The PDK used here is IHP SG13G2 with a modified .lib file: the timing, capacitance and power values were changed, while the .lef, .gds and wire RC files are unchanged. All results below are for the modified .lib, and differ from what the original PDK gives.

**src/rtl/ws2812_pkg.sv**
```systemverilog
`default_nettype none
// ============================================================================
// Module      : ws2812_pkg
// Description : Shared types and default timing for the WS2812 serializer.
//               Holds the frame-sequencer state encoding, default timing
//               values (27 MHz clock) and a helper that converts a pixel
//               count into a byte count.
// Revision    : 1.0  initial release
// ============================================================================
package ws2812_pkg;

    // Default timing at 27 MHz: 1.25 us bit period, 80 us latch gap
    localparam int DEF_BIT_CYCLES   = 34;
    localparam int DEF_T0H_CYCLES   = 11;
    localparam int DEF_T1H_CYCLES   = 22;
    localparam int DEF_LATCH_CYCLES = 2160;

    // Datapath widths
    localparam int PIXEL_ADDR_W = 10;
    localparam int PHASE_W      = 6;
    localparam int LATCH_W      = 12;

    // Frame sequencer states
    typedef enum logic [2:0] {
        LATCH    = 3'd0,
        FETCH    = 3'd1,
        LOAD     = 3'd2,
        BIT_HIGH = 3'd3,
        BIT_LOW  = 3'd4
    } ws_state_t;

    // Three bytes (G, R, B) per pixel; 255 pixels -> 765, fits 10 bits
    function automatic logic [PIXEL_ADDR_W-1:0] frame_bytes(input logic [7:0] npix);
        logic [PIXEL_ADDR_W-1:0] n;
        n = PIXEL_ADDR_W'(npix);
        return (n << 1) + n;
    endfunction

endpackage : ws2812_pkg
`default_nettype wire

```
**src/rtl/ws2812_serializer.sv**
```systemverilog
`default_nettype none
// ============================================================================
// Module      : ws2812_serializer
// Description : Continuously refreshes a WS2812 LED strip from pixel RAM.
//               Each frame reads number_of_pixels*3 bytes (address 0 first),
//               sends them MSB-first with NRZ pulse-width coding, then holds
//               the line low for a latch gap before the next frame.
// Revision    : 1.0  initial release
// ============================================================================
module ws2812_serializer
    import ws2812_pkg::*;
#(
    parameter int BIT_CYCLES   = DEF_BIT_CYCLES,
    parameter int T0H_CYCLES   = DEF_T0H_CYCLES,
    parameter int T1H_CYCLES   = DEF_T1H_CYCLES,
    parameter int LATCH_CYCLES = DEF_LATCH_CYCLES
) (
    input  logic                    clk,
    input  logic                    reset_n,
    input  logic [7:0]              number_of_pixels,
    output logic [PIXEL_ADDR_W-1:0] pixel_addr,
    input  logic [7:0]              pixel_dbi,
    output logic                    ws2812_dout,
    output logic                    busy,
    output logic                    frame_done
);

    // Timing constants narrowed to their counter widths
    localparam logic [PHASE_W-1:0] c_bit_cycles = PHASE_W'(BIT_CYCLES);
    localparam logic [PHASE_W-1:0] c_t0h_cycles = PHASE_W'(T0H_CYCLES);
    localparam logic [PHASE_W-1:0] c_t1h_cycles = PHASE_W'(T1H_CYCLES);
    localparam logic [LATCH_W-1:0] c_latch_last = LATCH_W'(LATCH_CYCLES - 1);

    // Registered state
    ws_state_t               r_state;
    logic [LATCH_W-1:0]      r_latch_cnt;
    logic [PIXEL_ADDR_W-1:0] r_total;
    logic [PIXEL_ADDR_W-1:0] r_byte_idx;
    logic [PIXEL_ADDR_W-1:0] r_pixel_addr;
    logic [7:0]              r_shift;
    logic [2:0]              r_bit_cnt;
    logic [PHASE_W-1:0]      r_phase;
    logic                    r_busy;
    logic                    r_frame_done;
    logic                    r_dout;

    // Next-state values
    ws_state_t               w_state_nxt;
    logic [LATCH_W-1:0]      w_latch_cnt_nxt;
    logic [PIXEL_ADDR_W-1:0] w_total_nxt;
    logic [PIXEL_ADDR_W-1:0] w_byte_idx_nxt;
    logic [PIXEL_ADDR_W-1:0] w_pixel_addr_nxt;
    logic [7:0]              w_shift_nxt;
    logic [2:0]              w_bit_cnt_nxt;
    logic [PHASE_W-1:0]      w_phase_nxt;
    logic                    w_busy_nxt;
    logic                    w_frame_done_nxt;

    // Helpers
    logic [PIXEL_ADDR_W-1:0] w_npix_bytes;
    logic [PHASE_W-1:0]      w_high_len;
    logic [PHASE_W-1:0]      w_low_len;
    logic [PIXEL_ADDR_W-1:0] w_byte_idx_inc;

    assign w_npix_bytes   = frame_bytes(number_of_pixels);
    // shift_reg only moves between bits, so its MSB fixes the high time
    // for the whole bit, which is the same as choosing it on entry
    assign w_high_len     = r_shift[7] ? c_t1h_cycles : c_t0h_cycles;
    assign w_low_len      = c_bit_cycles - w_high_len;
    assign w_byte_idx_inc = r_byte_idx + PIXEL_ADDR_W'(1);

    // Sequencer next-state logic: latch gap, byte fetch and bit timing
    always_comb begin
        w_state_nxt      = r_state;
        w_latch_cnt_nxt  = r_latch_cnt;
        w_total_nxt      = r_total;
        w_byte_idx_nxt   = r_byte_idx;
        w_pixel_addr_nxt = r_pixel_addr;
        w_shift_nxt      = r_shift;
        w_bit_cnt_nxt    = r_bit_cnt;
        w_phase_nxt      = r_phase;
        w_busy_nxt       = r_busy;
        w_frame_done_nxt = 1'b0;

        case (r_state)
            LATCH: begin
                w_byte_idx_nxt = '0;
                if (r_latch_cnt == c_latch_last) begin
                    // pixel count is only looked at here, so mid-frame
                    // changes take effect on the following frame
                    w_total_nxt     = w_npix_bytes;
                    w_latch_cnt_nxt = '0;
                    if (w_npix_bytes != '0) begin
                        w_state_nxt      = FETCH;
                        w_busy_nxt       = 1'b1;
                        w_pixel_addr_nxt = '0;
                    end
                end else begin
                    w_latch_cnt_nxt = r_latch_cnt + LATCH_W'(1);
                end
            end

            // Address is presented for the whole FETCH cycle so the RAM
            // read data is valid during LOAD
            FETCH: begin
                w_state_nxt = LOAD;
            end

            LOAD: begin
                w_shift_nxt   = pixel_dbi;
                w_bit_cnt_nxt = 3'd7;
                w_phase_nxt   = '0;
                w_state_nxt   = BIT_HIGH;
            end

            BIT_HIGH: begin
                if (r_phase == w_high_len - PHASE_W'(1)) begin
                    w_phase_nxt = '0;
                    w_state_nxt = BIT_LOW;
                end else begin
                    w_phase_nxt = r_phase + PHASE_W'(1);
                end
            end

            BIT_LOW: begin
                if (r_phase == w_low_len - PHASE_W'(1)) begin
                    w_phase_nxt = '0;
                    if (r_bit_cnt != 3'd0) begin
                        w_shift_nxt   = {r_shift[6:0], 1'b0};
                        w_bit_cnt_nxt = r_bit_cnt - 3'd1;
                        w_state_nxt   = BIT_HIGH;
                    end else if (w_byte_idx_inc == r_total) begin
                        w_byte_idx_nxt   = '0;
                        w_state_nxt      = LATCH;
                        w_busy_nxt       = 1'b0;
                        w_frame_done_nxt = 1'b1;
                        w_latch_cnt_nxt  = '0;
                    end else begin
                        w_byte_idx_nxt   = w_byte_idx_inc;
                        w_pixel_addr_nxt = w_byte_idx_inc;
                        w_state_nxt      = FETCH;
                    end
                end else begin
                    w_phase_nxt = r_phase + PHASE_W'(1);
                end
            end

            default: begin
                w_state_nxt     = LATCH;
                w_latch_cnt_nxt = '0;
                w_busy_nxt      = 1'b0;
            end
        endcase
    end

    // State and datapath registers; reset forces a full latch gap
    always_ff @(posedge clk or negedge reset_n) begin
        if (!reset_n) begin
            r_state      <= LATCH;
            r_latch_cnt  <= '0;
            r_total      <= '0;
            r_byte_idx   <= '0;
            r_pixel_addr <= '0;
            r_shift      <= '0;
            r_bit_cnt    <= '0;
            r_phase      <= '0;
            r_busy       <= 1'b0;
            r_frame_done <= 1'b0;
            r_dout       <= 1'b0;
        end else begin
            r_state      <= w_state_nxt;
            r_latch_cnt  <= w_latch_cnt_nxt;
            r_total      <= w_total_nxt;
            r_byte_idx   <= w_byte_idx_nxt;
            r_pixel_addr <= w_pixel_addr_nxt;
            r_shift      <= w_shift_nxt;
            r_bit_cnt    <= w_bit_cnt_nxt;
            r_phase      <= w_phase_nxt;
            r_busy       <= w_busy_nxt;
            r_frame_done <= w_frame_done_nxt;
            // line is high exactly while in BIT_HIGH, glitch-free from a flop
            r_dout       <= (w_state_nxt == BIT_HIGH);
        end
    end

    assign pixel_addr  = r_pixel_addr;
    assign ws2812_dout = r_dout;
    assign busy        = r_busy;
    assign frame_done  = r_frame_done;

endmodule : ws2812_serializer
`default_nettype wire

```
**config.mk**
```make
export PLATFORM = ihp-sg13g2
export DESIGN_NAME = ws2812_serializer
export DESIGN_NICKNAME = d
export VERILOG_FILES = /design/src/rtl/ws2812_pkg.sv /design/src/rtl/ws2812_serializer.sv
export SDC_FILE = /design/constraint.sdc
export NUM_CORES = 1
export LEC_CHECK = 0
export BUFFER_PORTS_ARGS = -buffer_cell sg13g2_buf_4
export CORE_MARGIN = 20
export CORE_UTILIZATION = 53
export CTS_CLUSTER_DIAMETER = 100
export DETAILED_ROUTE_END_ITERATION = 8
export GPL_ROUTABILITY_DRIVEN = 0
export LIB_FILES = /design/modified/sg13g2_stdcell_typ_1p20V_25C.lib
export PLACE_DENSITY = 0.73
export REMOVE_ABC_BUFFERS = 1
export SYNTH_ARGS = -nofsm -noshare
export SYNTH_HDL_FRONTEND = slang
export SYNTH_SLANG_ARGS = --single-unit
export TNS_END_PERCENT = 20
```
**constraint.sdc**
```tcl
create_clock -name clk -period 1.7 [get_ports clk]
set_input_delay 0 -clock clk [delete_from_list [all_inputs] [get_ports clk]]
set_output_delay 0 -clock clk [all_outputs]
set_load 0.01 [all_outputs]
```
**ihp-sg13g2_excerpts/config.mk**
```make
# Excerpt of ihp-sg13g2/config.mk
# The design's config.mk overrides what is set with ?=.
export DONT_USE_CELLS += \
sg13g2_lgcp_1 \
sg13g2_sighold \
sg13g2_slgcp_1 \
sg13g2_dfrbp_2
export MIN_ROUTING_LAYER    ?= Metal2
export MAX_ROUTING_LAYER    ?= Metal5
```
**ihp-sg13g2_excerpts/tech.lef**
```lef
# Excerpt of ihp-sg13g2/lef/sg13g2_tech.lef
LAYER Metal1
  TYPE ROUTING ;
  DIRECTION HORIZONTAL ;
  PITCH 0.42 ;
  WIDTH 0.16 ;
END Metal1
LAYER Metal2
  TYPE ROUTING ;
  DIRECTION VERTICAL ;
  PITCH 0.48 ;
  WIDTH 0.20 ;
END Metal2
LAYER Metal3
  TYPE ROUTING ;
  DIRECTION HORIZONTAL ;
  PITCH 0.42 ;
  WIDTH 0.20 ;
END Metal3
LAYER Metal4
  TYPE ROUTING ;
  DIRECTION VERTICAL ;
  PITCH 0.48 ;
  WIDTH 0.20 ;
END Metal4
LAYER Metal5
  TYPE ROUTING ;
  DIRECTION HORIZONTAL ;
  PITCH 0.42 ;
  WIDTH 0.20 ;
END Metal5
# Excerpt of ihp-sg13g2/lef/sg13g2_stdcell.lef
SITE CoreSite
  CLASS CORE ;
  SIZE 0.48 BY 3.78 ;
END CoreSite
```
**ihp-sg13g2_excerpts/setRC.tcl**
```tcl
# Excerpt of ihp-sg13g2/setRC.tcl
# kohm/um and pF/um, for estimates until the routed wires are extracted.
set_layer_rc -layer Metal2 -resistance 2.53519E-03 -capacitance 1.69121E-04
set_layer_rc -layer Metal3 -resistance 1.54329E-03 -capacitance 1.82832E-04
set_layer_rc -layer Metal4 -resistance 6.31424E-04 -capacitance 1.66454E-04
set_layer_rc -layer Metal5 -resistance 6.84051E-04 -capacitance 8.57431E-05
set_wire_rc -signal -resistance 2.07259E-03 -capacitance 1.73072E-04
set_wire_rc -clock -resistance 2.48603E-03 -capacitance 1.44812E-04
```
**ihp-sg13g2_excerpts/modified/cells.lib**
```liberty
/* modified .lib (not the original values) */
/* An excerpt, not the whole library; the values are the modified ones that the flow read. It holds,
   for a selection of cell families, the type with the most instances after synthesis of the first
   run. Some cells of the worst setup path after synthesis of the first run are included. Delay
   tables are given for some arcs of that path, cut to the rows and columns near its slews and
   loads. The other tables are samples, cut to their first index points. Other cells, attributes and
   tables are omitted. */
/* /design/modified/sg13g2_stdcell_typ_1p20V_25C.lib (modified) */
library (sg13g2_stdcell_typ_1p20V_25C) {
  delay_model : table_lookup;
  capacitive_load_unit (1,pf);
  leakage_power_unit : "1pW";
  time_unit : "1ns";
  voltage_unit : "1V";
  input_threshold_pct_fall : 50;
  input_threshold_pct_rise : 50;
  nom_voltage : 1.2;
  output_threshold_pct_fall : 50;
  output_threshold_pct_rise : 50;
  slew_lower_threshold_pct_fall : 20;
  slew_lower_threshold_pct_rise : 20;
  slew_upper_threshold_pct_fall : 80;
  slew_upper_threshold_pct_rise : 80;
  power_lut_template (POWER_7x7ds1) {
    variable_1 : input_transition_time;
    variable_2 : total_output_net_capacitance;
  }
  lu_table_template (TIMING_DELAY_7x7ds1) {
    variable_1 : input_net_transition;
    variable_2 : total_output_net_capacitance;
  }
  power_lut_template (passive_POWER_7x1ds1) {
    variable_1 : input_transition_time;
  }
  cell (sg13g2_a21oi_1) {
    area : 9.072;
    cell_leakage_power : 81.2787;
    pin (Y) {
      direction : "output";
      function : "!((A1*A2)+B1)";
      timing () {
        related_pin : "A1";
        timing_sense : negative_unate;
        timing_type : combinational;
        cell_rise (TIMING_DELAY_7x7ds1) {
          index_1 ("0.0186, 0.0966");
          index_2 ("0.001, 0.0234");
          values ( \
            "0.0370591, 0.141175", \
            "0.0573918, 0.166818" \
          );
        }
      }
    }
    pin (A1) {
      direction : "input";
      capacitance : 0.00204947;
    }
    pin (A2) {
      direction : "input";
      capacitance : 0.00207365;
    }
    pin (B1) {
      direction : "input";
      capacitance : 0.00195724;
    }
  }
  cell (sg13g2_and2_1) {
    area : 9.072;
    cell_leakage_power : 145.867;
    pin (X) {
      direction : "output";
      function : "(A*B)";
      timing () {
        related_pin : "A";
        timing_sense : positive_unate;
        timing_type : combinational;
        cell_fall (TIMING_DELAY_7x7ds1) {
          index_1 ("0.0186, 0.0966");
          index_2 ("0.001, 0.0234");
          values ( \
            "0.0654014, 0.130266", \
            "0.104328, 0.170809" \
          );
        }
      }
    }
    pin (A) {
      direction : "input";
      capacitance : 0.00180522;
    }
    pin (B) {
      direction : "input";
      capacitance : 0.00180065;
    }
  }
  cell (sg13g2_and4_1) {
    area : 14.5152;
    pin (X) {
      direction : "output";
      function : "(A*B*C*D)";
      timing () {
        related_pin : "B";
        timing_sense : positive_unate;
        timing_type : combinational;
        cell_rise (TIMING_DELAY_7x7ds1) {
          index_1 ("0.0966, 0.174");
          index_2 ("0.001, 0.0234, 0.039");
          values ( \
            "0.182173, 0.279032, 0.33174", \
            "0.20945, 0.308003, 0.360926" \
          );
        }
      }
    }
    pin (A) {
      direction : "input";
      capacitance : 0.00168254;
    }
    pin (B) {
      direction : "input";
      capacitance : 0.00177201;
    }
    pin (C) {
      direction : "input";
      capacitance : 0.00176874;
    }
    pin (D) {
      direction : "input";
      capacitance : 0.0017744;
    }
  }
  cell (sg13g2_buf_1) {
    area : 7.2576;
    cell_leakage_power : 80.5314;
    pin (X) {
      direction : "output";
      function : "A";
    }
    pin (A) {
      direction : "input";
      capacitance : 0.00208232;
    }
  }
  cell (sg13g2_buf_8) {
    area : 23.5872;
    pin (X) {
      direction : "output";
      function : "A";
      timing () {
        related_pin : "A";
        timing_sense : positive_unate;
        timing_type : combinational;
        cell_rise (TIMING_DELAY_7x7ds1) {
          index_1 ("0.0186, 0.0966, 0.174");
          index_2 ("0.001, 0.1872");
          values ( \
            "0.0497247, 0.114553", \
            "0.0833739, 0.149249", \
            "0.105266, 0.172888" \
          );
        }
      }
    }
    pin (A) {
      direction : "input";
      capacitance : 0.00788052;
    }
  }
  cell (sg13g2_dfrbpq_1) {
    area : 48.9888;
    cell_leakage_power : 398.202;
    pin (Q) {
      direction : "output";
      function : "IQ";
      timing () {
        related_pin : "CLK";
        timing_sense : non_unate;
        timing_type : rising_edge;
        cell_rise (TIMING_DELAY_7x7ds1) {
          index_1 ("0.0186, 0.0966, 0.174");
          index_2 ("0.001, 0.0234");
          values ( \
            "0.104729, 0.148443", \
            "0.129902, 0.174", \
            "0.1471, 0.191118" \
          );
        }
      }
    }
    pin (CLK) {
      direction : "input";
      capacitance : 0.00274198;
      internal_power () {
        rise_power (passive_POWER_7x1ds1) {
          index_1 ("0.0186, 0.0966, 0.174");
          values ( \
            "0.0100526, 0.00970106, 0.00972508" \
          );
        }
      }
    }
    pin (D) {
      direction : "input";
      capacitance : 0.00140542;
    }
    pin (RESET_B) {
      direction : "input";
      capacitance : 0.00503579;
    }
    ff (IQ,IQN) {
      clear : "RESET_B'";
      clocked_on : "CLK";
      next_state : "D";
    }
  }
  cell (sg13g2_inv_1) {
    area : 5.4432;
    cell_leakage_power : 78.754;
    pin (Y) {
      direction : "output";
      function : "!(A)";
      timing () {
        related_pin : "A";
        timing_sense : negative_unate;
        timing_type : combinational;
        cell_rise (TIMING_DELAY_7x7ds1) {
          index_1 ("0.0186, 0.0966, 0.174");
          index_2 ("0.001, 0.0234");
          values ( \
            "0.0236494, 0.0976314", \
            "0.0458084, 0.146486", \
            "0.0568782, 0.185185" \
          );
        }
      }
    }
    pin (A) {
      direction : "input";
      capacitance : 0.00189252;
    }
  }
  cell (sg13g2_mux2_1) {
    area : 18.144;
    cell_leakage_power : 332.558;
    pin (X) {
      direction : "output";
      function : "(!S*A0)+(S*A1)";
      timing () {
        related_pin : "A0";
        timing_sense : positive_unate;
        timing_type : combinational;
        cell_rise (TIMING_DELAY_7x7ds1) {
          index_1 ("0.0186, 0.0966, 0.174");
          index_2 ("0.001, 0.0234, 0.039");
          values ( \
            "0.0692086, 0.131073, 0.169959", \
            "0.100319, 0.162475, 0.201445", \
            "0.121489, 0.184428, 0.223523" \
          );
        }
      }
    }
    pin (A0) {
      direction : "input";
      capacitance : 0.00233566;
    }
    pin (A1) {
      direction : "input";
      capacitance : 0.00242307;
    }
    pin (S) {
      direction : "input";
      capacitance : 0.00424226;
    }
  }
  cell (sg13g2_nand2_1) {
    area : 7.2576;
    cell_leakage_power : 86.1203;
    pin (Y) {
      direction : "output";
      function : "!(A*B)";
    }
    pin (A) {
      direction : "input";
      capacitance : 0.00253962;
    }
    pin (B) {
      direction : "input";
      capacitance : 0.00262075;
    }
  }
  cell (sg13g2_nand4_1) {
    area : 10.8864;
    pin (Y) {
      direction : "output";
      function : "!(A*B*C*D)";
      timing () {
        related_pin : "C";
        timing_sense : negative_unate;
        timing_type : combinational;
        cell_fall (TIMING_DELAY_7x7ds1) {
          index_1 ("0.0186, 0.0966, 0.174");
          index_2 ("0.001, 0.0234");
          values ( \
            "0.053849, 0.174838", \
            "0.0712912, 0.195229", \
            "0.0834788, 0.212956" \
          );
        }
      }
    }
    pin (A) {
      direction : "input";
      capacitance : 0.00252651;
    }
    pin (B) {
      direction : "input";
      capacitance : 0.0026491;
    }
    pin (C) {
      direction : "input";
      capacitance : 0.00266558;
    }
    pin (D) {
      direction : "input";
      capacitance : 0.00263942;
    }
  }
  cell (sg13g2_nor2_1) {
    area : 7.2576;
    cell_leakage_power : 101.167;
    pin (Y) {
      direction : "output";
      function : "!(A+B)";
    }
    pin (A) {
      direction : "input";
      capacitance : 0.00203726;
    }
    pin (B) {
      direction : "input";
      capacitance : 0.00195577;
    }
  }
  cell (sg13g2_nor4_2) {
    area : 21.7728;
    pin (Y) {
      direction : "output";
      function : "!(A+B+C+D)";
      timing () {
        related_pin : "B";
        timing_sense : negative_unate;
        timing_type : combinational;
        cell_rise (TIMING_DELAY_7x7ds1) {
          index_1 ("0.0186, 0.0966");
          index_2 ("0.001, 0.0468, 0.078");
          values ( \
            "0.0808655, 0.289719, 0.429949", \
            "0.100147, 0.31001, 0.450521" \
          );
        }
      }
    }
    pin (A) {
      direction : "input";
      capacitance : 0.00385845;
    }
    pin (B) {
      direction : "input";
      capacitance : 0.0038305;
    }
    pin (C) {
      direction : "input";
      capacitance : 0.00380028;
    }
    pin (D) {
      direction : "input";
      capacitance : 0.00370776;
    }
  }
  cell (sg13g2_o21ai_1) {
    area : 9.072;
    cell_leakage_power : 122.841;
    pin (Y) {
      direction : "output";
      function : "!((A1+A2)*B1)";
      timing () {
        related_pin : "A1";
        timing_sense : negative_unate;
        timing_type : combinational;
        cell_rise (TIMING_DELAY_7x7ds1) {
          index_1 ("0.0186, 0.0966");
          index_2 ("0.001, 0.0234, 0.039");
          values ( \
            "0.0735256, 0.24599, 0.364082", \
            "0.104883, 0.281635, 0.400039" \
          );
        }
      }
      internal_power () {
        related_pin : "B1";
        rise_power (POWER_7x7ds1) {
          index_1 ("0.0186, 0.0966");
          index_2 ("0.001, 0.0234, 0.039");
          values ( \
            "0.00160531, 0.00209212, 0.00208489", \
            "0.00145993, 0.00186839, 0.00190533" \
          );
        }
      }
    }
    pin (A1) {
      direction : "input";
      capacitance : 0.0032704;
    }
    pin (A2) {
      direction : "input";
      capacitance : 0.00324038;
    }
    pin (B1) {
      direction : "input";
      capacitance : 0.00311334;
    }
  }
  cell (sg13g2_or2_1) {
    area : 9.072;
    cell_leakage_power : 85.0223;
    pin (X) {
      direction : "output";
      function : "(A+B)";
      timing () {
        related_pin : "A";
        timing_sense : positive_unate;
        timing_type : combinational;
        cell_rise (TIMING_DELAY_7x7ds1) {
          index_1 ("0.0186, 0.0966");
          index_2 ("0.001, 0.0234");
          values ( \
            "0.0682037, 0.148033", \
            "0.113172, 0.193634" \
          );
        }
      }
    }
    pin (A) {
      direction : "input";
      capacitance : 0.00219719;
    }
    pin (B) {
      direction : "input";
      capacitance : 0.00204444;
    }
  }
  cell (sg13g2_xnor2_1) {
    area : 14.5152;
    cell_leakage_power : 149.971;
    pin (Y) {
      direction : "output";
      function : "!(A^B)";
      timing () {
        related_pin : "A";
        timing_sense : non_unate;
        timing_type : combinational;
        cell_rise (TIMING_DELAY_7x7ds1) {
          index_1 ("0.0186, 0.0966, 0.174");
          index_2 ("0.001, 0.0234, 0.039");
          values ( \
            "0.0500444, 0.171502, 0.254239", \
            "0.0753828, 0.201096, 0.284169", \
            "0.0911234, 0.226658, 0.310448" \
          );
        }
      }
      internal_power () {
        related_pin : "B";
        rise_power (POWER_7x7ds1) {
          index_1 ("0.0186, 0.0966");
          index_2 ("0.001, 0.0234, 0.039");
          values ( \
            "0.00707965, 0.00705022, 0.00688961", \
            "0.00677955, 0.00691986, 0.00688576" \
          );
        }
      }
    }
    pin (A) {
      direction : "input";
      capacitance : 0.00483474;
    }
    pin (B) {
      direction : "input";
      capacitance : 0.00437595;
    }
  }
}
```
(results with the modified .lib)
* Word level (Yosys, flattened, before mapping)
Index checks and enable logic that the tools add are counted.
** Operators by class
- $add $sub $neg :: 8
- Eq/ne operators :: 16
- Multiplexer cells :: 42
- Bitwise operators :: 1
- Reductions and logical operators :: 13
** Operators by type and width (count)
- 2-to-1 mux 10 bit :: 8
- 2-to-1 mux 12 bit :: 4
- one-hot mux 10 bit (2 select lines) :: 2
- one-hot mux 12 bit (3 select lines) :: 1
- 2-to-1 mux 3 bit :: 6
- one-hot mux 6 bit (3 select lines) :: 1
- 2-to-1 mux 8 bit :: 2
- one-hot mux 8 bit (2 select lines) :: 1
- one-hot mux 3 bit (5 select lines) :: 1
- != test 2 bit, second input constant :: 7
- adder 12 x 1 -> 12 bit, second input constant :: 1
- equality test 12 bit, second input constant :: 1
- equality test 6 bit :: 2
- 2-to-1 mux 6 bit :: 2
- AND reduction 6 bit :: 2
- adder 10 x 1 -> 10 bit, second input constant :: 1
- adder 9 x 8 -> 10 bit :: 1
- equality test 10 bit :: 1
- 2-to-1 mux 1 bit :: 10
- nonzero test 10 bit :: 1
- equality test 3 x 2 -> 1 bit, second input constant :: 3
- adder 6 x 1 -> 6 bit, second input constant :: 1
- one-hot mux 3 bit (2 select lines) :: 1
- AND reduction 3 bit :: 2
- other kinds (16) :: 18
** Word-level totals
- Register bits :: 65
- Input bits :: 18
- Output and inout bits :: 13
- Word-level logic and storage cells :: 91

* Depth between registers and ports, before layout
Gate-level depths: netlist of the first run.
- Depth after elaboration :: 7
- Gate-level depth with buffers :: 11
- Depth with buffers taken out :: 7

* Least setup slack after synthesis of the first run
No wires, ideal clock.
- Kind :: reg2reg
- Start :: reg r_byte_idx[1]
- End :: reg r_frame_done (netlist: frame_done)
- Library setup time :: 79 ps
- Data arrival time :: 1193 ps
- Required time :: 1621 ps
- Slack :: 428 ps
- Stages on the path, launching flop included :: 12
- Buffers on the path :: 5
- Period minus slack after synthesis :: 1272 ps
- Cells stage by stage :: dfrbpq_1 buf_16 and3_1 buf_8 nand4_1 buf_4 and2_1 nor4_2 and4_1 buf_8 buf_16 and2_1
** On the way
- Cells in the longest elaborated chain, start to end :: 6
** Ends and longest elaborated chain
- start, declared :: RTL line ws2812_serializer.sv:38 : logic [PIXEL_ADDR_W-1:0] r_byte_idx;
- start signal, assigned :: RTL line ws2812_serializer.sv:174 : r_byte_idx <= w_byte_idx_nxt;
- adder 10 x 1 -> 10 bit :: RTL line ws2812_serializer.sv:70 : assign w_byte_idx_inc = r_byte_idx + PIXEL_ADDR_W'(1);
- equality test 10 bit :: RTL line ws2812_serializer.sv:132 : end else if (w_byte_idx_inc == r_total) begin
- 2-to-1 mux 1 bit :: RTL line ws2812_serializer.sv:132
- 2-to-1 mux 1 bit :: RTL line ws2812_serializer.sv:128 : if (r_bit_cnt != 3'd0) begin
- 2-to-1 mux 1 bit :: RTL line ws2812_serializer.sv:126 : if (r_phase == w_low_len - PHASE_W'(1)) begin
- 2-to-1 mux 1 bit :: RTL line ws2812_serializer.sv:85 : case (r_state)
- via w_frame_done_nxt :: RTL line ws2812_serializer.sv:57 : logic w_frame_done_nxt;
- end signal, assigned :: RTL line ws2812_serializer.sv:180 : r_frame_done <= w_frame_done_nxt;
- end, declared :: RTL line ws2812_serializer.sv:44 : logic r_frame_done;
The timed path passes the listed nets, and every way through them passes these cells.
A chain may end at the register's enable or synchronous reset.

* Final worst setup path of the first run
- Start :: reg r_byte_idx[1]
- End :: reg r_latch_cnt[11]
** On the way
- Cells in the longest elaborated chain, start to end :: 4
** Ends and longest elaborated chain
- adder 10 x 1 -> 10 bit :: RTL line ws2812_serializer.sv:70
- equality test 10 bit :: RTL line ws2812_serializer.sv:132
- != test 2 bit (no line)
- AND reduction 4 bit (no line)
- end signal, assigned :: RTL line ws2812_serializer.sv:172 : r_latch_cnt <= w_latch_cnt_nxt;
- end, declared :: RTL line ws2812_serializer.sv:36 : logic [LATCH_W-1:0] r_latch_cnt;
No other way between the ends.

* Use of the excerpt's cells after synthesis of the first run
** Cells by type
- dfrbpq_1 :: count 65, total area 3184.3 um2
- nand2_1 :: count 49, total area 355.6 um2
- nor2_1 :: count 41, total area 297.6 um2
- o21ai_1 :: count 40, total area 362.9 um2
- a21oi_1 :: count 38, total area 344.7 um2
- buf_1 :: count 31, total area 225.0 um2
- and2_1 :: count 27, total area 244.9 um2
- xnor2_1 :: count 26, total area 377.4 um2
- inv_1 :: count 22, total area 119.8 um2
- mux2_1 :: count 19, total area 344.7 um2
- nand4_1 :: count 12, total area 130.6 um2
- and4_1 :: count 7, total area 101.6 um2
- buf_8 :: count 5, total area 117.9 um2
- or2_1 :: count 4, total area 36.3 um2
- nor4_2 :: count 1, total area 21.8 um2
- types not in the excerpt (19) :: count 135, total area 1498.1 um2
- total :: count 522, total area 7763.2 um2

* Cell delays on the worst setup path before layout of the first run
No wires, ideal clock.
** Start of the path
- Kind :: reg2reg
- Launch clock arrival :: 0.0000 ns
** Arc by arc
- dfrbpq_1 :: timing arc CLK->Q, edge in and out rise->rise, input transition 0.0000 ns, load 0.0160 pF, arc delay 0.1278 ns
- buf_16 :: timing arc A->X, edge in and out rise->rise, input transition 0.0499 ns, load 0.0236 pF, arc delay 0.0673 ns
- and3_1 :: timing arc B->X, edge in and out rise->rise, input transition 0.0190 ns, load 0.0080 pF, arc delay 0.1426 ns
- buf_8 :: timing arc A->X, edge in and out rise->rise, input transition 0.0595 ns, load 0.0223 pF, arc delay 0.0748 ns
- nand4_1 :: timing arc C->Y, edge in and out rise->fall, input transition 0.0236 ns, load 0.0033 pF, arc delay 0.0672 ns
- buf_4 :: timing arc A->X, edge in and out fall->fall, input transition 0.0539 ns, load 0.0189 pF, arc delay 0.0818 ns
- and2_1 :: timing arc A->X, edge in and out fall->fall, input transition 0.0272 ns, load 0.0059 pF, arc delay 0.0838 ns
- nor4_2 :: timing arc B->Y, edge in and out fall->rise, input transition 0.0349 ns, load 0.0082 pF, arc delay 0.1177 ns
- and4_1 :: timing arc B->X, edge in and out rise->rise, input transition 0.1016 ns, load 0.0080 pF, arc delay 0.2143 ns
- buf_8 :: timing arc A->X, edge in and out rise->rise, input transition 0.0679 ns, load 0.0239 pF, arc delay 0.0790 ns
- buf_16 :: timing arc A->X, edge in and out rise->rise, input transition 0.0246 ns, load 0.0320 pF, arc delay 0.0579 ns
- and2_1 :: timing arc A->X, edge in and out rise->rise, input transition 0.0198 ns, load 0.0014 pF, arc delay 0.0789 ns
** At the end point
- Data arrival time :: 1.1930 ns
- Required time :: 1.6213 ns
- Slack :: 0.4283 ns

(results with the modified .lib)
==> impl_metrics.toml, run 1 <==
[logic_synthesis]
ys_ff_latch = 65
synth_area_leader_cell = "dfrbpq_1"
ys_seq_area_share_pct = 41.0
netlist_area_mm2 = 0.00776
avgSynthCellArea_um2 = 14.9
synth_commonest_cells = "dfrbpq_1 (65), nand2_1 (49), nor2_1 (41)"
synth_flop_cell = "dfrbpq_1"
yosysWarningCount = 1
synth_top_area_share_pct = 41.0
yosysMostFrequentCell = "dfrbpq_1"
yosys-top-cells-area = "dfrbpq_1 (41%), xnor2_1 (4.9%), o21ai_1 (4.7%)"
yosysUniqueCellTypes = 34
synthCells = 522

[cts]
cts_tree = "built"
clock_latency_ps = 280
clk_pin_slew_ps = 30
cts.sinks = 65
ctsResizeCount = 0
root_buffer = "buf_4"
clk_path_buf_depth = 2
htreeDepth = 4
cts_inserted_buffers = 17

[finish]
antennaDiodeCount = 0
drive_gt1_share_pct = 11.4
synthToLayoutAreaGrowth_pct = 12.3
final_area_mm2 = 0.00872
nets = 595
fill_cells = 756

[route]
drt-metal2-wl_mm = 6.87
vias = 3821
wl_per_cell_um = 23.1
drt-initial-drc-count = 218
drc = 0
via_per_inst = 6.48
wl_metal3_mm = 6.04
totalWireLength_mm = 13.6
drt_pass1_iterations = 5
metal4_wirelength_um = 662
route.antenna.remaining_nets = 0

[power_and_ir_drop]
pwr_density_cell_mw_per_mm2 = 529
leakage_nw = 281
ir_worst_vdd_v = 0.00834

[global_route]
grt_pass1_vias = 3721
grt_max_degree = 17
antenna_found_initial = 0
grt_first_pass_wirelength_mm = 22.3
grt_util_all_layers_pct = 7.29
grt-ovfl-total = 0

[setup_path]
critical_path_buf_inv_count = 1
reg2reg_depth = 8
criticalPathCategory = "register to register"
cpMostUsedCell = "nand3_1"
crit_path_start_kind = "register"
r2r_start = "r_byte_idx[1]"
cpPeakStageDelay_ps = 310
cp_top_family = "simple AND/OR/NAND/NOR gates"
cp.required_ps = 1910
path_cells = "and3_1, nand3_1, mux2_1, nor4_2, and4_1, buf_2, nand3b_1, nand3_1"
crit_slowest_cell = "and4_1"
crit_start = "r_byte_idx[1]"
path_max_fanout = 8
cp_data_arrival_time_ps = 1710
critPathCaptureType = "register"
cp.depth = 8

[sta]
max_freq_mhz = 663
hold_viol = 0
fin_crit_sh_pct = 88.7
drv_fanout = 1
tightest_slew_ps = 287
maxSlewViolCount = 0
finalWorstSetupSlack_ps = 192
rsz0062_at_grt = "no"
setup_violations = 0
fin_crit_ps = 1510
skew_ps = 4.29
relSlewSlack_pct = 88.5

[place]
portBuffers = 30
hpwl_mm = 10.2
place_area_mm2 = 0.00791
place_ws_ps = 207

[die]
pin_count = 31
placementRows = 31
tap_cells = 0
die_w_um = 161
core-area_mm2 = 0.0141
fp.dieH_um = 161
die-area_mm2 = 0.0259
start_util_pct = 55.0

[status]
outcome = "finished with violations"
violations = "max-fanout violations"

[min_path]
hold_path.class = "input port to register"
holdCritStartpoint = "number_of_pixels[1]"
hold_depth = 5

[run]
drv_cap = 0
-- kinds of logic after synthesis --
logic type / share of synthesized area (%)
xor gates and xnor gates: 5.61
DFF: 41.0
AOI/OAI and AO/OA: 12.6
and+or+nand+nor: 27.4
buffers and inverters: 9.00
muxes: 4.44
-- flip-flops by register name, summed over array words and instances, names as in the netlist, 3 cells and up --
signal,count
r_latch_cnt,12
pixel_addr,10
r_byte_idx,10
r_total,10
r_shift,8
r_phase,6
r_bit_cnt,3
r_state,3
-- layout by cell type, fill, tap and decap left out, types with 17 or more instances in the layout --
| cell | instances |
|---|---|
| and2_1 | 27 |
| xnor2_1 | 26 |
| dlygate4sd3_1 | 17 |
| nor2_1 | 41 |
| o21ai_1 | 40 |
| buf_1 | 39 |
| nand3_1 | 28 |
| a21oi_1 | 38 |
| nand2_1 | 49 |
| inv_1 | 22 |
| buf_4 | 31 |
| dfrbpq_1 | 65 |
| mux2_1 | 19 |
-- routing by layer --
metal / vias up / GRT usage [%] / part of all wire, %
Metal5: - / 0 / 0.21
Metal4: 4 / 0 / 4.9
Metal3: 162 / 11.3 / 44
Metal2: 1696 / 18.7 / 50
Metal1: 1959 / - / -
-- stage by stage --
| stage | hold slack, ps | TNS, ps | total power [mW] | utilization (%) | cells |
|---|---|---|---|---|---|
| final | 61.2 | 0 | 4.61 | 61.8 | 590 |
| after global routing | 73.9 | 0 | 4.79 | 61.8 | 590 |
| after CTS | 45.2 | 0 | 4.63 | 61.8 | 590 |
| after detailed placement | 147 | 0 | 2.78 | 56.0 | 541 |
| after global placement | 147 | 0 | 2.75 | 56.0 | 541 |
| after floorplan | 65.0 | -674 | 2.54 | - | 471 |
-- final timing paths --
path                                        end  slack, ps
worst min register to register       r_shift[1]        200
min in group asynchronous            r_state[1]        200
max in group asynchronous         pixel_addr[3]        930
worst max-delay path            r_latch_cnt[11]        190
worst max register to register  r_latch_cnt[11]        190
worst min-delay path                 r_total[2]         60
-- report_power, final --
group | internal, mW | total [mW] | switching (mW)
Combinational | 0.310 | 0.578 | 0.268
Clock | 1.36 | 1.81 | 0.449
Sequential | 2.11 | 2.22 | 0.115
Total | 3.78 | 4.61 | 0.831
-- worst reg2reg max path: cells and delay by family (launching register included) --
kind          cells  stage delay (ps)
buf+inv           1              160
mux               1              160
flops             1              170
simple gates      6              950
-- final cells by class --
| class | instances | area [µm²] | share of cell area (%) |
|---|---|---|---|
| Multi-Input combinational cell | 384 | 3880 | 44.5 |
| Inverter | 22 | 120 | 1.37 |
| Clock buffer | 32 | 528 | 6.06 |
| Timing Repair Buffer | 87 | 1010 | 11.5 |
| Sequential cell | 65 | 3180 | 36.5 |
-- what timing repair did --
| action | CTS | global route |
|---|---|---|
| setup buffers | 0 | 0 |
| hold endpoints to repair | 21 | 0 |
| hold buffers | 17 | 0 |
(Power assumes the default switching activity.)
==> run 2, diff against run 1 <==
--- a/config.mk
+++ b/config.mk
@@ -6,13 +6,15 @@
 export NUM_CORES = 1
 export LEC_CHECK = 0
 export BUFFER_PORTS_ARGS = -buffer_cell sg13g2_buf_4
+export CELL_PAD_IN_SITES_DETAIL_PLACEMENT = 1
+export CELL_PAD_IN_SITES_GLOBAL_PLACEMENT = 2
 export CORE_MARGIN = 20
-export CORE_UTILIZATION = 53
-export CTS_CLUSTER_DIAMETER = 100
+export CORE_UTILIZATION = 40
+export CTS_CLUSTER_DIAMETER = 120
 export DETAILED_ROUTE_END_ITERATION = 8
 export GPL_ROUTABILITY_DRIVEN = 0
 export LIB_FILES = /design/modified/sg13g2_stdcell_typ_1p20V_25C.lib
-export PLACE_DENSITY = 0.73
+export PLACE_DENSITY_LB_ADDON = 0.1
 export REMOVE_ABC_BUFFERS = 1
 export SYNTH_ARGS = -nofsm -noshare
 export SYNTH_HDL_FRONTEND = slang
(results with the modified .lib)
==> impl_metrics.toml, run 2 (synthesis gave the netlist of run 1 again) <==
[route]
route.antenna.remaining_nets = 0
vias = 3710
wl_per_cell_um = 26.9
drt-initial-drc-count = 233
drt_pass1_iterations = 4
drc = 0
drt-metal2-wl_mm = 9.43
metal4_wirelength_um = 135
totalWireLength_mm = 15.8
via_per_inst = 6.30
wl_metal3_mm = 6.26
highest_layer = "Metal4"

[sta]
max_freq_mhz = 664
relSlewSlack_pct = 87.4
drv_fanout = 1
setup_violations = 0
hold_ws_ps = 11.9
skew_ps = 6.51
finalWorstSetupSlack_ps = 195
maxSlewViolCount = 0
fin_tns_setup_ps = 0
rsz0062_at_grt = "no"
fin_crit_sh_pct = 88.5
hold_viol = 0
fin_crit_ps = 1510
tightest_slew_ps = 315

[finish]
largest_reg_flops = 12
synthToLayoutAreaGrowth_pct = 16.6
fill_cells = 1287
final_area_mm2 = 0.00905
nets = 594
fin_cells = 589
final_core_util_pct = 48.0
layout_commonest_cell = "dfrbpq_1"
drive_gt1_share_pct = 11.5
regMostFlops = "r_latch_cnt"
antennaDiodeCount = 0
layout_common_cells = "dfrbpq_1 (65), nand2_1 (49), nor2_1 (41)"

[power_and_ir_drop]
p_switching_uw = 967
power_frac_clock_pct = 51.6
combPwrFrac_pct = 10.0
pwr-share-seq_pct = 38.4
pwr_density_cell_mw_per_mm2 = 644
totalPowerFinal_mw = 5.83
ir_worst_vdd_v = 0.00817
leakage_nw = 442
internal_power_mw = 4.86
swShare_pct = 16.6

[global_route]
grt-ovfl-total = 0
grt_max_degree = 17
grt_pass1_vias = 4015
antenna_found_initial = 0
grt_first_pass_wirelength_mm = 25.7
grt_util_all_layers_pct = 7.00

[cts]
root_buffer = "buf_8"
clock_latency_ps = 250
cts.sinks = 65
cts_tree = "built"
ctsResizeCount = 0
clk_pin_slew_ps = 20
htreeDepth = 4
clk_path_buf_depth = 2
cts_inserted_buffers = 17
cts_setup_buffers = 0

[die]
tap_cells = 0
die-area_mm2 = 0.0322
core-area_mm2 = 0.0189
placementRows = 36
pin_count = 31
die_w_um = 179
fp.dieH_um = 179
start_util_pct = 41.1

[run]
drv_cap = 0

[setup_path]
path_max_fanout = 8
cpPeakStageDelay_ps = 260
critical_path_buf_inv_count = 1
crit_slowest_cell = "and3_1"
cpMostUsedCell = "and3_1"
criticalPathCategory = "register to register"
cp_top_family = "simple AND/OR/NAND/NOR gates"
path_cells = "and3_1, nand3_1, nor2_1, o21ai_1, and3_1, nor3_2, buf_1, mux2_1"
cp_data_arrival_time_ps = 1670
cp.required_ps = 1870
critPathCaptureType = "register"
crit_path_start_kind = "register"

[place]
hpwl_mm = 11.8
place_inst = 542
place_ws_ps = 196
place_area_mm2 = 0.00792
portBuffers = 30

[min_path]
hold_path.class = "input port to register"

[status]
violations = "max-fanout violations"
outcome = "finished with violations"
-- run 2: changes by cell type in the layout (fill, tap and decap cells not counted) --
cell / before / now
buf_2: 16 / 17
buf_16: 0 / 16
buf_4: 31 / 30
dlygate4sd3_1: 17 / 15
buf_8: 16 / 1
-- run 2: what timing repair did --
| action | CTS | global route |
|---|---|---|
| hold buffers | 15 | 0 |
| setup endpoints to repair | 0 | 0 |
| hold endpoints to repair | 15 | 0 |
-- run 2: power groups by stage --
stage	Clock, mW	Sequential, mW	Combinational [mW]
after CTS	3.05	2.24	0.586
after global routing	3.12	2.26	0.658
after detailed placement	0	2.25	0.548
final	3.01	2.24	0.583
after global placement	0	2.24	0.531
after floorplan	0	2.21	0.328
-- run 2: layer usage --
| metal | global-route usage [%] | vias to the layer above |
|---|---|---|
| Metal5 | 0 | - |
| Metal3 | 9.99 | 26 |
| Metal2 | 19.1 | 1711 |
| Metal1 | - | 1973 |
| Metal4 | 0 | 0 |
-- run 2: final timing paths --
kind	endpoint	cells after the start	from	slack, ps
worst min-delay path	r_total[4]	3	number_of_pixels[4]	10
worst max-delay path	pixel_addr[5]	8	r_byte_idx[1]	190
min in group asynchronous	r_byte_idx[8]	2	reset_n	230
worst max register to register	pixel_addr[5]	8	r_byte_idx[1]	190
max in group asynchronous	r_total[9]	5	reset_n	940
worst min register to register	r_shift[1]	2	r_shift[1]	200
-- run 2: cell type report --
class	instances	area, µm²	area share [%]
Clock buffer	32	885	9.78
Inverter	22	120	1.32
Sequential cell	65	3180	35.2
Multi-Input combinational cell	384	3880	42.9
Timing Repair Buffer	86	982	10.8
-- run 2: tightest hold or removal path, stage by stage --
cell and delay (ps):
buf_4 70, xnor2_1 70, mux2_1 100
==> run 3, diff against run 2 <==
--- a/config.mk
+++ b/config.mk
@@ -9,8 +9,9 @@
 export CELL_PAD_IN_SITES_DETAIL_PLACEMENT = 1
 export CELL_PAD_IN_SITES_GLOBAL_PLACEMENT = 2
 export CORE_MARGIN = 20
-export CORE_UTILIZATION = 40
+export CORE_UTILIZATION = 43
 export CTS_CLUSTER_DIAMETER = 120
+export CTS_CLUSTER_SIZE = 8
 export DETAILED_ROUTE_END_ITERATION = 8
 export GPL_ROUTABILITY_DRIVEN = 0
 export LIB_FILES = /design/modified/sg13g2_stdcell_typ_1p20V_25C.lib
@@ -19,4 +20,4 @@
 export SYNTH_ARGS = -nofsm -noshare
 export SYNTH_HDL_FRONTEND = slang
 export SYNTH_SLANG_ARGS = --single-unit
-export TNS_END_PERCENT = 20
+export TNS_END_PERCENT = 10
==> constraint.sdc (replaced) <==
create_clock -name clk -period 1.8 [get_ports clk]
set_input_delay 0 -clock clk [delete_from_list [all_inputs] [get_ports clk]]
set_output_delay 0 -clock clk [all_outputs]
set_load 0.01 [all_outputs]
(results with the modified .lib)
==> impl_metrics.toml, run 3 (synthesis gave the netlist of run 1 again) <==
[sta]
hold_ws_ps = 44.2
max_freq_mhz = 649
setup_violations = 0
fin_crit_sh_pct = 85.5
skew_ps = 10.4
hold_viol = 0
finalWorstSetupSlack_ps = 260
rsz0062_at_grt = "no"
tightest_slew_ps = 376
fin_tns_setup_ps = 0
fin_crit_ps = 1540
maxSlewViolCount = 0
drv_fanout = 1
relSlewSlack_pct = 85.0

[place]
hpwl_mm = 11.7
portBuffers = 30
place_ws_ps = 231
place_area_mm2 = 0.00791
place_inst = 540

[finish]
synthToLayoutAreaGrowth_pct = 12.2
multiInputGateArea_mm2 = 0.00388
final_area_mm2 = 0.00871
final_core_util_pct = 50.6
largest_reg_flops = 12
fin_cells = 589
fill_cells = 1181
layout_common_cells = "dfrbpq_1 (65), nand2_1 (49), nor2_1 (41)"
register_area_mm2 = 0.00318
layout_commonest_cell = "dfrbpq_1"
regMostFlops = "r_latch_cnt"
drive_gt1_share_pct = 11.5
nets = 594
antennaDiodeCount = 0

[route]
metal4_wirelength_um = 195
highest_layer = "Metal5"
wl_per_cell_um = 26.8
drt-metal2-wl_mm = 9.18
totalWireLength_mm = 15.8
via_per_inst = 6.31
drt-initial-drc-count = 179
wl_metal3_mm = 6.40
vias = 3719
route.antenna.remaining_nets = 0
drc = 0
drt_pass1_iterations = 4

[power_and_ir_drop]
leakage_nw = 378
pwr_density_cell_mw_per_mm2 = 506
totalPowerFinal_mw = 4.41
ir_worst_vdd_v = 0.00788

[cts]
root_buffer = "buf_4"
clk_path_buf_depth = 2
clk_pin_slew_ps = 30
hold_buffers = 17
clock_latency_ps = 290
ctsResizeCount = 0
cts.sinks = 65
htreeDepth = 4
cts_inserted_buffers = 17
cts_setup_buffers = 0
cts_tree = "built"

[global_route]
grt_util_all_layers_pct = 7.24
grt_max_degree = 17
grt_first_pass_wirelength_mm = 25.7
grt_pass1_vias = 3979
antenna_found_initial = 0
grt-ovfl-total = 0

[setup_path]
crit_path_start_kind = "register"
path_cells = "and3_1, nand3_1, mux2_1, nor4_2, and4_1, buf_1, o21ai_1"
cp.required_ps = 2010
crit_slowest_cell = "and4_1"
cpPeakStageDelay_ps = 310
criticalPathCategory = "register to register"
reg2reg_slack_ps = 260
critPathCaptureType = "register"
cp_data_arrival_time_ps = 1750
path_max_fanout = 8

[status]
outcome = "finished with violations"
violations = "max-fanout violations"

[die]
pin_count = 31
core-area_mm2 = 0.0172
tap_cells = 0
start_util_pct = 45.1
placementRows = 34
fp.dieH_um = 174
die-area_mm2 = 0.0304
die_w_um = 174

[min_path]
hold_path.class = "input port to register"

[run]
drv_cap = 0
==> run 3: path summary, 6_finish.rpt <==
path,startpoint,to,cells past startpoint
min in group asynchronous,reset_n,pixel_addr[4],2
hold / removal,number_of_pixels[1],r_total[2],5
hold reg to reg,r_byte_idx[6],r_byte_idx[6],2
max in group asynchronous,reset_n,r_byte_idx[9],5
setup reg to reg,r_byte_idx[1],r_latch_cnt[4],7
setup / recovery,r_byte_idx[1],r_latch_cnt[4],7
==> run 3: power breakdown <==
group / internal (mW) / switching [mW] / total [mW]
Combinational: 0.293 / 0.265 / 0.558
Clock: 1.29 / 0.448 / 1.74
Sequential: 1.99 / 0.121 / 2.11
==> run 3: final cells by class <==
cell class                      count  area share [%]
Clock buffer                       32            6.06
Inverter                           22            1.37
Multi-Input combinational cell    384            44.5
Sequential cell                    65            36.5
Timing Repair Buffer               86            11.5
==> run 3: routing by layer <==
metal	GRT usage, %	vias to the layer above
Metal3	10.6	39
Metal5	0	-
Metal4	0	4
Metal2	19.4	1720
Metal1	-	1956
==> run 3: critical path, delay by kind of cell (launching register included) <==
family | cells | cell delay (ps)
muxes | 1 | 150
and+or+nand+nor | 4 | 820
buffers and inverters | 1 | 200
AOI/OAI and AO/OA | 1 | 120
DFF | 1 | 170
